===== config.mk =====
export PLATFORM = ihp-sg13g2
export DESIGN_NAME = running_max_tracker
export DESIGN_NICKNAME = d
export VERILOG_FILES = /design/src/rtl/running_max_tracker.sv
export SDC_FILE = /design/constraint.sdc
export NUM_CORES = 1
export LEC_CHECK = 0
export BUFFER_PORTS_ARGS = -buffer_cell sg13g2_buf_1
export CORE_MARGIN = 18
export CORE_UTILIZATION = 58
export CTS_CLUSTER_SIZE = 7
export DETAILED_ROUTE_END_ITERATION = 10
export GPL_TIMING_DRIVEN = 0
export PLACE_DENSITY = 0.87
export SLEW_MARGIN = 40
export SYNTH_ARGS = -nofsm -noshare
export SYNTH_HDL_FRONTEND = slang
export SYNTH_SLANG_ARGS = --single-unit

===== constraint.sdc =====
create_clock -name clk -period 2.5 [get_ports clk]
set_clock_uncertainty 0.05 [all_clocks]
set_input_delay 0.625 -clock clk [delete_from_list [all_inputs] [get_ports clk]]
set_output_delay 0.625 -clock clk [all_outputs]
set_load 0.02 [all_outputs]

===== src/rtl/running_max_tracker.sv =====
// Framed running-maximum tracker: feeds the external 8-bit magnitude comparator and records
// the frame maximum, the index of its first occurrence and its occurrence count.
module running_max_tracker (
    input  logic       clk,
    input  logic       rst,
    input  logic       start,
    input  logic [7:0] len,
    input  logic       in_valid,
    input  logic [7:0] in_data,
    output logic       in_ready,
    output logic [7:0] cmp_in1,
    output logic [7:0] cmp_in2,
    input  logic       cmp_eq,
    input  logic       cmp_gt,
    output logic       busy,
    output logic       done,
    output logic [7:0] max_out,
    output logic [7:0] max_idx,
    output logic [7:0] max_cnt
);

    typedef enum logic [1:0] {
        StIdle  = 2'd0,
        StAccum = 2'd1,
        StDone  = 2'd2
    } state_e;

    state_e     state_q;
    logic [7:0] len_q;
    logic [7:0] k_q;
    logic [7:0] max_q;
    logic [7:0] idx_q;
    logic [7:0] cnt_q;
    logic       in_ready_q;
    logic       busy_q;
    logic       done_q;

    logic       accept;
    logic       last_accept;
    logic [7:0] len_m1;

    // Comparator operands are pure wiring; its result returns within the same cycle.
    assign cmp_in1 = in_data;
    assign cmp_in2 = max_q;

    always_comb begin
        len_m1      = len_q - 8'd1;
        accept      = (state_q == StAccum) && in_valid;
        last_accept = accept && (k_q == len_m1);
    end

    always_ff @(posedge clk or posedge rst) begin
        if (rst) begin
            state_q    <= StIdle;
            len_q      <= 8'd0;
            k_q        <= 8'd0;
            max_q      <= 8'd0;
            idx_q      <= 8'd0;
            cnt_q      <= 8'd0;
            in_ready_q <= 1'b0;
            busy_q     <= 1'b0;
            done_q     <= 1'b0;
        end else begin
            unique case (state_q)
                StIdle: begin
                    if (start) begin
                        len_q <= len;
                        k_q   <= 8'd0;
                        max_q <= 8'd0;
                        idx_q <= 8'd0;
                        cnt_q <= 8'd0;
                        busy_q <= 1'b1;
                        if (len == 8'd0) begin
                            state_q <= StDone;
                            done_q  <= 1'b1;
                        end else begin
                            state_q    <= StAccum;
                            in_ready_q <= 1'b1;
                        end
                    end
                end
                StAccum: begin
                    if (accept) begin
                        k_q <= k_q + 8'd1;
                        // First sample seeds the max; the comparator is still looking at the
                        // cleared register and its verdict is meaningless here.
                        if (k_q == 8'd0) begin
                            max_q <= in_data;
                            idx_q <= 8'd0;
                            cnt_q <= 8'd1;
                        end else if (cmp_gt) begin
                            max_q <= in_data;
                            idx_q <= k_q;
                            cnt_q <= 8'd1;
                        end else if (cmp_eq) begin
                            if (cnt_q != 8'hFF) begin
                                cnt_q <= cnt_q + 8'd1;
                            end
                        end
                        if (last_accept) begin
                            state_q    <= StDone;
                            in_ready_q <= 1'b0;
                            done_q     <= 1'b1;
                        end
                    end
                end
                StDone: begin
                    state_q <= StIdle;
                    done_q  <= 1'b0;
                    busy_q  <= 1'b0;
                end
                default: begin
                    state_q    <= StIdle;
                    in_ready_q <= 1'b0;
                    busy_q     <= 1'b0;
                    done_q     <= 1'b0;
                end
            endcase
        end
    end

    assign in_ready = in_ready_q;
    assign busy     = busy_q;
    assign done     = done_q;
    assign max_out  = max_q;
    assign max_idx  = idx_q;
    assign max_cnt  = cnt_q;

endmodule


==> results of run 1 <==
==> worst paths after layout <==
kind	startpoint	end	slack [ns]	depth (start not counted)
max	start	cmp_in2[7]	0.72	10
min	busy	busy	0.24	2
max reg2reg	state_q[1]	cmp_in2[7]	0.80	11
min reg2reg	busy	busy	0.24	2
max in group asynchronous	rst	max_idx[5]	1.37	4
min in group asynchronous	rst	max_cnt[6]	0.72	3
==> critical path, stage by stage <==
cell	delay, ns
buf_1	0.08
nand2b_2	0.10
a21o_1	0.13
buf_4	0.08
buf_1	0.16
nor2_2	0.10
buf_1	0.19
buf_8	0.12
buf_1	0.16
o21ai_1	0.09
==> flip-flops by register name, indices dropped and copies added, names as in the netlist <==
name	count
max_cnt	8
len_q	8
done	1
max_idx	8
state_q	2
cmp_in2	8
in_ready	1
busy	1
k_q	8
==> report_power, final <==
| group | switching [W] | internal, W | total (W) |
|---|---|---|---|
| Sequential | 0.000102 | 0.00126 | 0.00136 |
| Combinational | 0.000480 | 0.000373 | 0.000854 |
| Clock | 0.000155 | 0.000136 | 0.000291 |
| Total | 0.000738 | 0.00176 | 0.00250 |
==> cell families (layout without fill, tap and decap cells) <==
family,after synthesis,count (layout),synth area share [%]
AND/OR/NAND/NOR,98,98,21.6
multiplexers,10,10,4.19
flip-flops,45,45,50.9
buffers and inverters,48,142,8.60
AO/OA/AOI/OAI,46,46,10.3
XOR/XNOR,13,13,4.36
==> synthesized netlist by cell type (all sizes together) <==
library cell and number:
dfrbpq 45, o21ai 32, nand2 28, buf 26, inv 22, nor2 16
nand3 15, mux2 10, a21oi 9, nor4 9, nor3 8, xnor2 7
xor2 6, nand2b 5, nor2b 5, and2 4, a21o 3, nand3b 3
and3 2, a221oi 1, a22oi 1, and4 1, nand4 1, or3 1
==> per-stage QoR <==
stage / setup WS [ns] / utilization, % / cells / power [W]
final: 0.715 / 70.9 / 354 / 0.00250
after global routing: 0.622 / 70.9 / 354 / 0.00264
after CTS: 0.709 / 70.9 / 354 / 0.00252
after detailed placement: 0.470 / 68.9 / 342 / 0.00223
after global placement: 0.491 / 67.1 / 324 / 0.00216
after floorplan: 0.832 / - / 260 / 0.00197
==> final cells by class <==
cell class	instances	share of cell area (%)
clock buffer	9	2.58
timing repair buffer	82	11.7
inverter	22	2.36
multi-input combinational	167	34.5
clock inverter	3	0.322
sequential	45	43.5
buffer	26	4.97
==> layer usage <==
layer / part of all wire, % / up-vias / track usage [%]
Metal5: 0 / - / 0
Metal3: 47 / 50 / 11.7
Metal2: 50 / 891 / 19.1
Metal4: 3.2 / 0 / 0.384
Metal1: - / 1085 / -
==> impl_metrics.yaml, run 1 <==
grt:
  grt_use_total_pct: 7.56
  antenna_found_initial: 0
  grt_max_degree: 9
  grt-ovfl-total: 0
  grt_pass1_wl_um: 12700
  grt_pass1_vias: 2045
timing:
  slew_headroom_pct: 88.8
  period_share_pct: 71.4
  rsz0062_at_grt: "false"
  hold_slack_ns: 0.237
  drv_fanout: 0
  tns_ns: 0
  slew_violations: 0
  tightest_slew_ns: 0.281
  layout_min_cycle_time_ns: 1.78
  setup_violations: 0
  hold_violations: 0
  max_freq_mhz: 560
worst_setup_path:
  end_kind: "flop"
  setup.worst_path.class: "in2reg"
  arrival_ns: 1.84
  cp-start-kind: "input pin"
  critical_path_required_ns: 2.56
  path_max_fanout: 8
detailed_routing:
  metal2_length_um: 3980
  vias: 2026
  routed_wl_um: 7970
  drt_iter0_markers: 106
  dr_wl_metal4_um: 252
  wl_per_cell_um: 22.5
  route.antenna.remaining_nets: 0
  wl_metal3_um: 3740
  detailedRoute.firstPassIterationCount: 4
  via_per_inst: 5.72
  drc: 0
clock_tree:
  cts_sinks: 45
  cts_tree: "built"
  cts_inserted_buffers: 9
  htreeDepth: 3
  cts.clk_slew.worst_paths_ns: 0.04
  ctsResizeCount: 0
  cts-hold-fix-buffers: 0
  clk_latency_ns: 0.23
  cts-root-buf: "buf_4"
  post-cts-setup-buffers: 0
  cts_buffer_depth: 2
logic_synthesis:
  yosysUniqueCellTypes: 35
  synth-seq-cells: 45
  yosys_warnings: 1
  synthesis.nets: 282
  ys_top_cells_by_area: "dfrbpq_1 51%, o21ai_1 6.7%, nand2_1 4.4%"
  syn_area_per_cell_um2: 16.6
  synth_top_cell_by_area: "dfrbpq_1"
  yosysSeqAreaShare_pct: 50.9
  synth.top_cell.area_share_pct: 50.9
  syn_area_mm2: 0.00433
  postSynthCellCount: 260
floorplan:
  io_pins: 65
  core_mm2: 0.00715
  num_rows: 22
  start_util_pct: 60.6
  die_area_mm2: 0.0150
  fp.dieW_um: 122
  nWellTaps: 0
  die_h_um: 122
power_and_ir_drop:
  power_density_mw_per_mm2: 494
  leakagePower_nw: 152
  ir_drop_uv: 5320
layout:
  final_common_cell: "buf_1"
  layout-drive-gt1-share_pct: 8.47
  final_cell_mix: "101 x buf_1, 45 x dfrbpq_1, 32 x o21ai_1"
  area.growth.synth_to_final_pct: 17.1
  ff_latch_area_mm2: 0.00220
  multi_input_area_mm2: 0.00175
  fillers: 363
  layout.nets: 375
  stdcell_area_mm2: 0.00507
  num_antenna_cells: 0
placement:
  place_area_mm2: 0.00492
  io_buffers: 64
  hpwl_um: 6460
  gp_congestion: 0.501
run:
  max_cap_viol_count: 0
worst_hold_path:
  min_path_type: "reg2reg"
status:
  status: "finished, final reports clean"
Power figures use the tool's default switching activity.
==> run 2: changes to the inputs <==
--- a/config.mk
+++ b/config.mk
@@ -5,13 +5,14 @@
 export SDC_FILE = /design/constraint.sdc
 export NUM_CORES = 1
 export LEC_CHECK = 0
+export ABC_AREA = 1
 export BUFFER_PORTS_ARGS = -buffer_cell sg13g2_buf_1
 export CORE_MARGIN = 18
-export CORE_UTILIZATION = 58
+export CORE_UTILIZATION = 53
 export CTS_CLUSTER_SIZE = 7
 export DETAILED_ROUTE_END_ITERATION = 10
 export GPL_TIMING_DRIVEN = 0
-export PLACE_DENSITY = 0.87
+export PLACE_DENSITY = 0.81
 export SLEW_MARGIN = 40
 export SYNTH_ARGS = -nofsm -noshare
 export SYNTH_HDL_FRONTEND = slang
==> constraint.sdc (replaced) <==
create_clock -name clk -period 1.71 [get_ports clk]
set_clock_uncertainty 0.05 [all_clocks]
set_input_delay 0.4275 -clock clk [delete_from_list [all_inputs] [get_ports clk]]
set_output_delay 0.4275 -clock clk [all_outputs]
set_load 0.02 [all_outputs]
==> impl_metrics.yaml, run 2 <==
placement:
  hpwl_um: 6430
  io_buffers: 64
  gp_congestion: 0.511
  post-place-cells: 357
timing:
  slew_violations: 0
  rsz0062_at_grt: "false"
  slew_headroom_pct: 90.6
  setup_violations: 0
  hold_violations: 0
  layout_min_cycle_time_ns: 1.52
  hold_slack_ns: 0.239
  max_freq_mhz: 659
  tns_ns: 0
  period_share_pct: 88.7
  tightest_slew_ns: 0.235
  drv_fanout: 0
worst_hold_path:
  hold_end: "done"
  min-delay-start: "done"
  holdPathStages: 2
  min_path_type: "reg2reg"
status:
  status: "finished, final reports clean"
layout:
  final_core_util_pct: 64.0
  layout-drive-gt1-share_pct: 7.32
  final_cell_count_no_fill: 369
  layout.nets: 390
  num_antenna_cells: 0
  final_cell_mix: "96 x buf_1, 45 x dfrbpq_1, 44 x nand2_1"
  area.growth.synth_to_final_pct: 17.3
  final_common_cell: "buf_1"
floorplan:
  num_rows: 23
  fp.dieW_um: 125
  start_util_pct: 54.6
  die_area_mm2: 0.0156
  io_pins: 65
  die_h_um: 125
  nWellTaps: 0
  core_mm2: 0.00768
grt:
  grt_use_total_pct: 7.06
  grt_pass1_vias: 2022
  antenna_found_initial: 0
  grt_max_degree: 9
  grt_pass1_wl_um: 12600
  grt-ovfl-total: 0
logic_synthesis:
  synth_most_common_cell: "dfrbpq_1"
  synthesis.nets: 300
  synth_flop_cell: "dfrbpq_1"
  yosysSeqAreaShare_pct: 52.6
  synth_top_cell_by_area: "dfrbpq_1"
  postSynthCellCount: 278
  synth.top_cell.area_share_pct: 52.6
  syn_area_mm2: 0.00419
  synth_common_cells: "45 x dfrbpq_1, 44 x nand2_1, 40 x inv_1"
  synth-seq-cells: 45
  yosys_warnings: 1
  ys_top_cells_by_area: "dfrbpq_1 53%, nand2_1 7.6%, inv_1 5.2%"
  syn_area_per_cell_um2: 15.1
  yosysUniqueCellTypes: 25
power_and_ir_drop:
  ir_drop_uv: 9680
  power_density_mw_per_mm2: 845
  leakagePower_nw: 194
worst_setup_path:
  r2r_end: "max_cnt[6]"
  setup.worst_path.class: "reg2reg"
  end_kind: "flop"
  rrSetupSlack_ns: 0.19
  arrival_ns: 1.56
  critical_path_required_ns: 1.76
  path_max_fanout: 8
  r2r-start: "max_cnt[0]"
  rr_worst_depth: 13
  cp-start-kind: "flop"
detailed_routing:
  dr_wl_metal4_um: 87
  wl_per_cell_um: 21.1
  routed_wl_um: 7800
  drc: 0
  wl_metal3_um: 3660
  drt_iter0_markers: 76
  via_per_inst: 5.38
  detailedRoute.firstPassIterationCount: 4
  route.antenna.remaining_nets: 0
  metal2_length_um: 4050
  vias: 1985
clock_tree:
  clk_latency_ns: 0.23
  cts_buffer_depth: 2
  cts.clk_slew.worst_paths_ns: 0.05
  cts_inserted_buffers: 9
  post-cts-setup-buffers: 0
  cts_sinks: 45
  cts-root-buf: "buf_4"
  cts-hold-fix-buffers: 0
  htreeDepth: 3
  cts_tree: "built"
run:
  max_cap_viol_count: 0
==> run 2: cell type report <==
type,instances,area (um2)
sequential,45,2200
multi-input combinational,171,1600
clock buffer,9,131
inverter,41,229
timing repair buffer,79,577
buffer,21,156
clock inverter,3,16.3
fill,410,2760
==> run 2: power by group <==
| part | total, W | internal (W) | switching, W |
|---|---|---|---|
| clock | 0.000429 | 0.000199 | 0.000230 |
| sequential | 0.00224 | 0.00202 | 0.000218 |
| combinational | 0.00149 | 0.000559 | 0.000928 |
==> run 2: metal layers <==
layer | part of all wire (%) | vias to the layer above | GRT usage (%)
Metal1 | - | 1096 | -
Metal3 | 47 | 19 | 11.6
Metal2 | 52 | 870 | 17.3
Metal4 | 1.1 | 0 | 0
Metal5 | 0 | - | 0
==> run 2: kinds of logic after synthesis <==
group / count (synthesis) / share of synthesized area (%)
AO/OA/AOI/OAI: 43 / 10.0
AND/OR/NAND/NOR: 115 / 23.4
XOR/XNOR: 9 / 3.12
multiplexers: 4 / 1.73
buffers and inverters: 62 / 9.17
flip-flops: 45 / 52.6
==> run 2: worst max-delay path by stage <==
stage | start | to | cells past startpoint
2_1_floorplan | rst | busy | 1
3_3_place_gp | rst | cmp_in2[4] | 2
3_5_place_dp | start | cmp_in2[3] | 12
4_1_cts | start | cmp_in2[3] | 12
5_1_grt | len_q[1] | done | 11
6_report | max_cnt[0] | max_cnt[6] | 13
==> run 2: timing repair <==
| action | CTS | global route |
|---|---|---|
| hold endpoints to repair | 0 | 0 |
| endpoints found under the setup margin | 0 | 7 |
| gates resized for setup | 0 | 2 |
==> run 2: stage by stage <==
| stage | total power, W | setup slack [ns] | instance area (um2) |
|---|---|---|---|
| 3_3_place_gp | 0.00364 | -0.104 | 4660 |
| 4_1_cts | 0.00418 | 0.0642 | 4910 |
| 6_report | 0.00416 | 0.193 | 4920 |
| 3_5_place_dp | 0.00375 | -0.168 | 4770 |
| 5_1_grt | 0.00442 | 0.0165 | 4920 |
| 2_1_floorplan | 0.00326 | 0.239 | 4190 |
==> run 2: worst max-delay path, cell delays in order (launching register included) <==
cell      delay [ns]
dfrbpq_1        0.25
nand2_2         0.08
nor2_2          0.08
nand2_1         0.08
nor2_2          0.07
nand2_1         0.09
nor2b_1         0.10
nand2_1         0.07
nand3_1         0.07
nand2_2         0.07
buf_1           0.16
nand2_1         0.08
inv_1           0.04
nor3_1          0.09
==> run 3: changes to the inputs <==
--- a/config.mk
+++ b/config.mk
@@ -8,11 +8,10 @@
 export ABC_AREA = 1
 export BUFFER_PORTS_ARGS = -buffer_cell sg13g2_buf_1
 export CORE_MARGIN = 18
-export CORE_UTILIZATION = 53
+export CORE_UTILIZATION = 44
 export CTS_CLUSTER_SIZE = 7
 export DETAILED_ROUTE_END_ITERATION = 10
-export GPL_TIMING_DRIVEN = 0
-export PLACE_DENSITY = 0.81
+export PLACE_DENSITY = 0.69
 export SLEW_MARGIN = 40
 export SYNTH_ARGS = -nofsm -noshare
 export SYNTH_HDL_FRONTEND = slang
==> impl_metrics.yaml, run 3 (synthesis gave the netlist of run 2 again) <==
status:
  status: "finished, final reports clean"
run:
  max_cap_viol_count: 0
detailed_routing:
  route.antenna.remaining_nets: 0
  via_per_inst: 5.30
  detailedRoute.firstPassIterationCount: 4
  metal2_length_um: 3880
  wl_metal3_um: 3700
  dr_wl_metal4_um: 97
  wl_per_cell_um: 21.7
  routed.top_layer: "Metal4"
  routed_wl_um: 7680
  drc: 0
  drt_iter0_markers: 110
  vias: 1870
placement:
  place_ws_ns: 0.158
  io_buffers: 64
  hpwl_um: 6360
  gp_congestion: 0.521
worst_setup_path:
  setup.worst_path.class: "reg2reg"
  rrSetupSlack_ns: 0.27
  path_max_fanout: 5
  cp-start-kind: "flop"
  arrival_ns: 1.50
  critical_path_required_ns: 1.77
  end_kind: "flop"
worst_hold_path:
  min_path_type: "reg2reg"
timing:
  hold_slack_ns: 0.238
  worst_slack_ns: 0.270
  slew_violations: 0
  tightest_slew_ns: 0.249
  drv_fanout: 0
  rsz0062_at_grt: "false"
  slew_headroom_pct: 90.1
  max_freq_mhz: 695
  layout_min_cycle_time_ns: 1.44
  tns_ns: 0
  setup_violations: 0
  hold_violations: 0
  period_share_pct: 84.2
power_and_ir_drop:
  clock_power_share_pct: 10.4
  power_density_mw_per_mm2: 850
  power_switching_w: 0.00134
  cellInternalPower_w: 0.00274
  ir_drop_uv: 9020
  finalPower_w: 0.00408
  pwr-share-comb_pct: 34.6
  p_sw_share_pct: 32.8
  leakagePower_nw: 288
  power_frac_seq_pct: 55.0
clock_tree:
  cts_sinks: 45
  htreeDepth: 3
  ctsResizeCount: 0
  cts-root-buf: "buf_4"
  cts_buffer_depth: 2
  post-cts-setup-buffers: 0
  cts-hold-fix-buffers: 0
  cts.clk_slew.worst_paths_ns: 0.04
  cts_tree: "built"
  clk_latency_ns: 0.23
  cts_inserted_buffers: 9
layout:
  layout.nets: 374
  final_common_cell: "buf_1"
  layout-drive-gt1-share_pct: 7.08
  final_cell_mix: "82 x buf_1, 45 x dfrbpq_1, 44 x nand2_1"
  num_antenna_cells: 0
  area.growth.synth_to_final_pct: 14.4
floorplan:
  die_area_mm2: 0.0179
  num_rows: 25
  fp.dieW_um: 134
  io_pins: 65
  core_mm2: 0.00916
  die_h_um: 134
  start_util_pct: 45.8
  nWellTaps: 0
grt:
  antenna_found_initial: 0
  grt_pass1_vias: 2008
  grt-ovfl-total: 0
  grt_max_degree: 9
  grt_use_total_pct: 6.23
  grt_pass1_wl_um: 12300
## run 3: layout make-up
class	count	area, um2
fill	547	4370
sequential	45	2200
multi-input combinational	171	1600
timing repair buffer	84	613
inverter	41	229
clock buffer	9	131
clock inverter	3	16.3
## run 3: power by group through the flow
stage               combinational (W)  clock, W  sequential (W)
floorplan                    0.000918         0         0.00234
global route                  0.00160  0.000480         0.00229
CTS                           0.00143  0.000438         0.00225
global placement              0.00139         0         0.00226
finish                        0.00141  0.000425         0.00224
detailed placement            0.00143         0         0.00227
## run 3: metrics by stage
stage	util (%)	cells	area, um2
floorplan	-	278	4190
global placement	50.8	341	4650
detailed placement	50.8	341	4650
CTS	52.4	353	4800
global route	52.4	353	4800
finish	52.4	353	4800
## run 3: path summary, 6_finish.rpt
kind | end | depth (start not counted) | startpoint
max in group asynchronous | max_idx[4] | 4 | rst
worst min-delay path | done | 2 | done
min in group asynchronous | max_idx[5] | 2 | rst
worst min register to register | done | 2 | done
worst max-delay path | done | 11 | len_q[1]
worst max register to register | done | 11 | len_q[1]
## run 3: per-layer routing
layer	vias to the layer above	GRT usage, %
Metal5	-	0
Metal3	14	10.4
Metal1	1067	-
Metal2	789	14.7
Metal4	0	0.239
## run 3: worst max-delay path: stages (launching register included)
cell	delay, ns
dfrbpq_1	0.24
nor2_2	0.11
nand3_1	0.12
nor2_1	0.08
nand3_1	0.14
nand2_1	0.06
nand2_1	0.05
nor2b_1	0.06
nand3_1	0.11
nand2_1	0.12
nand3_1	0.12
nand2_1	0.06
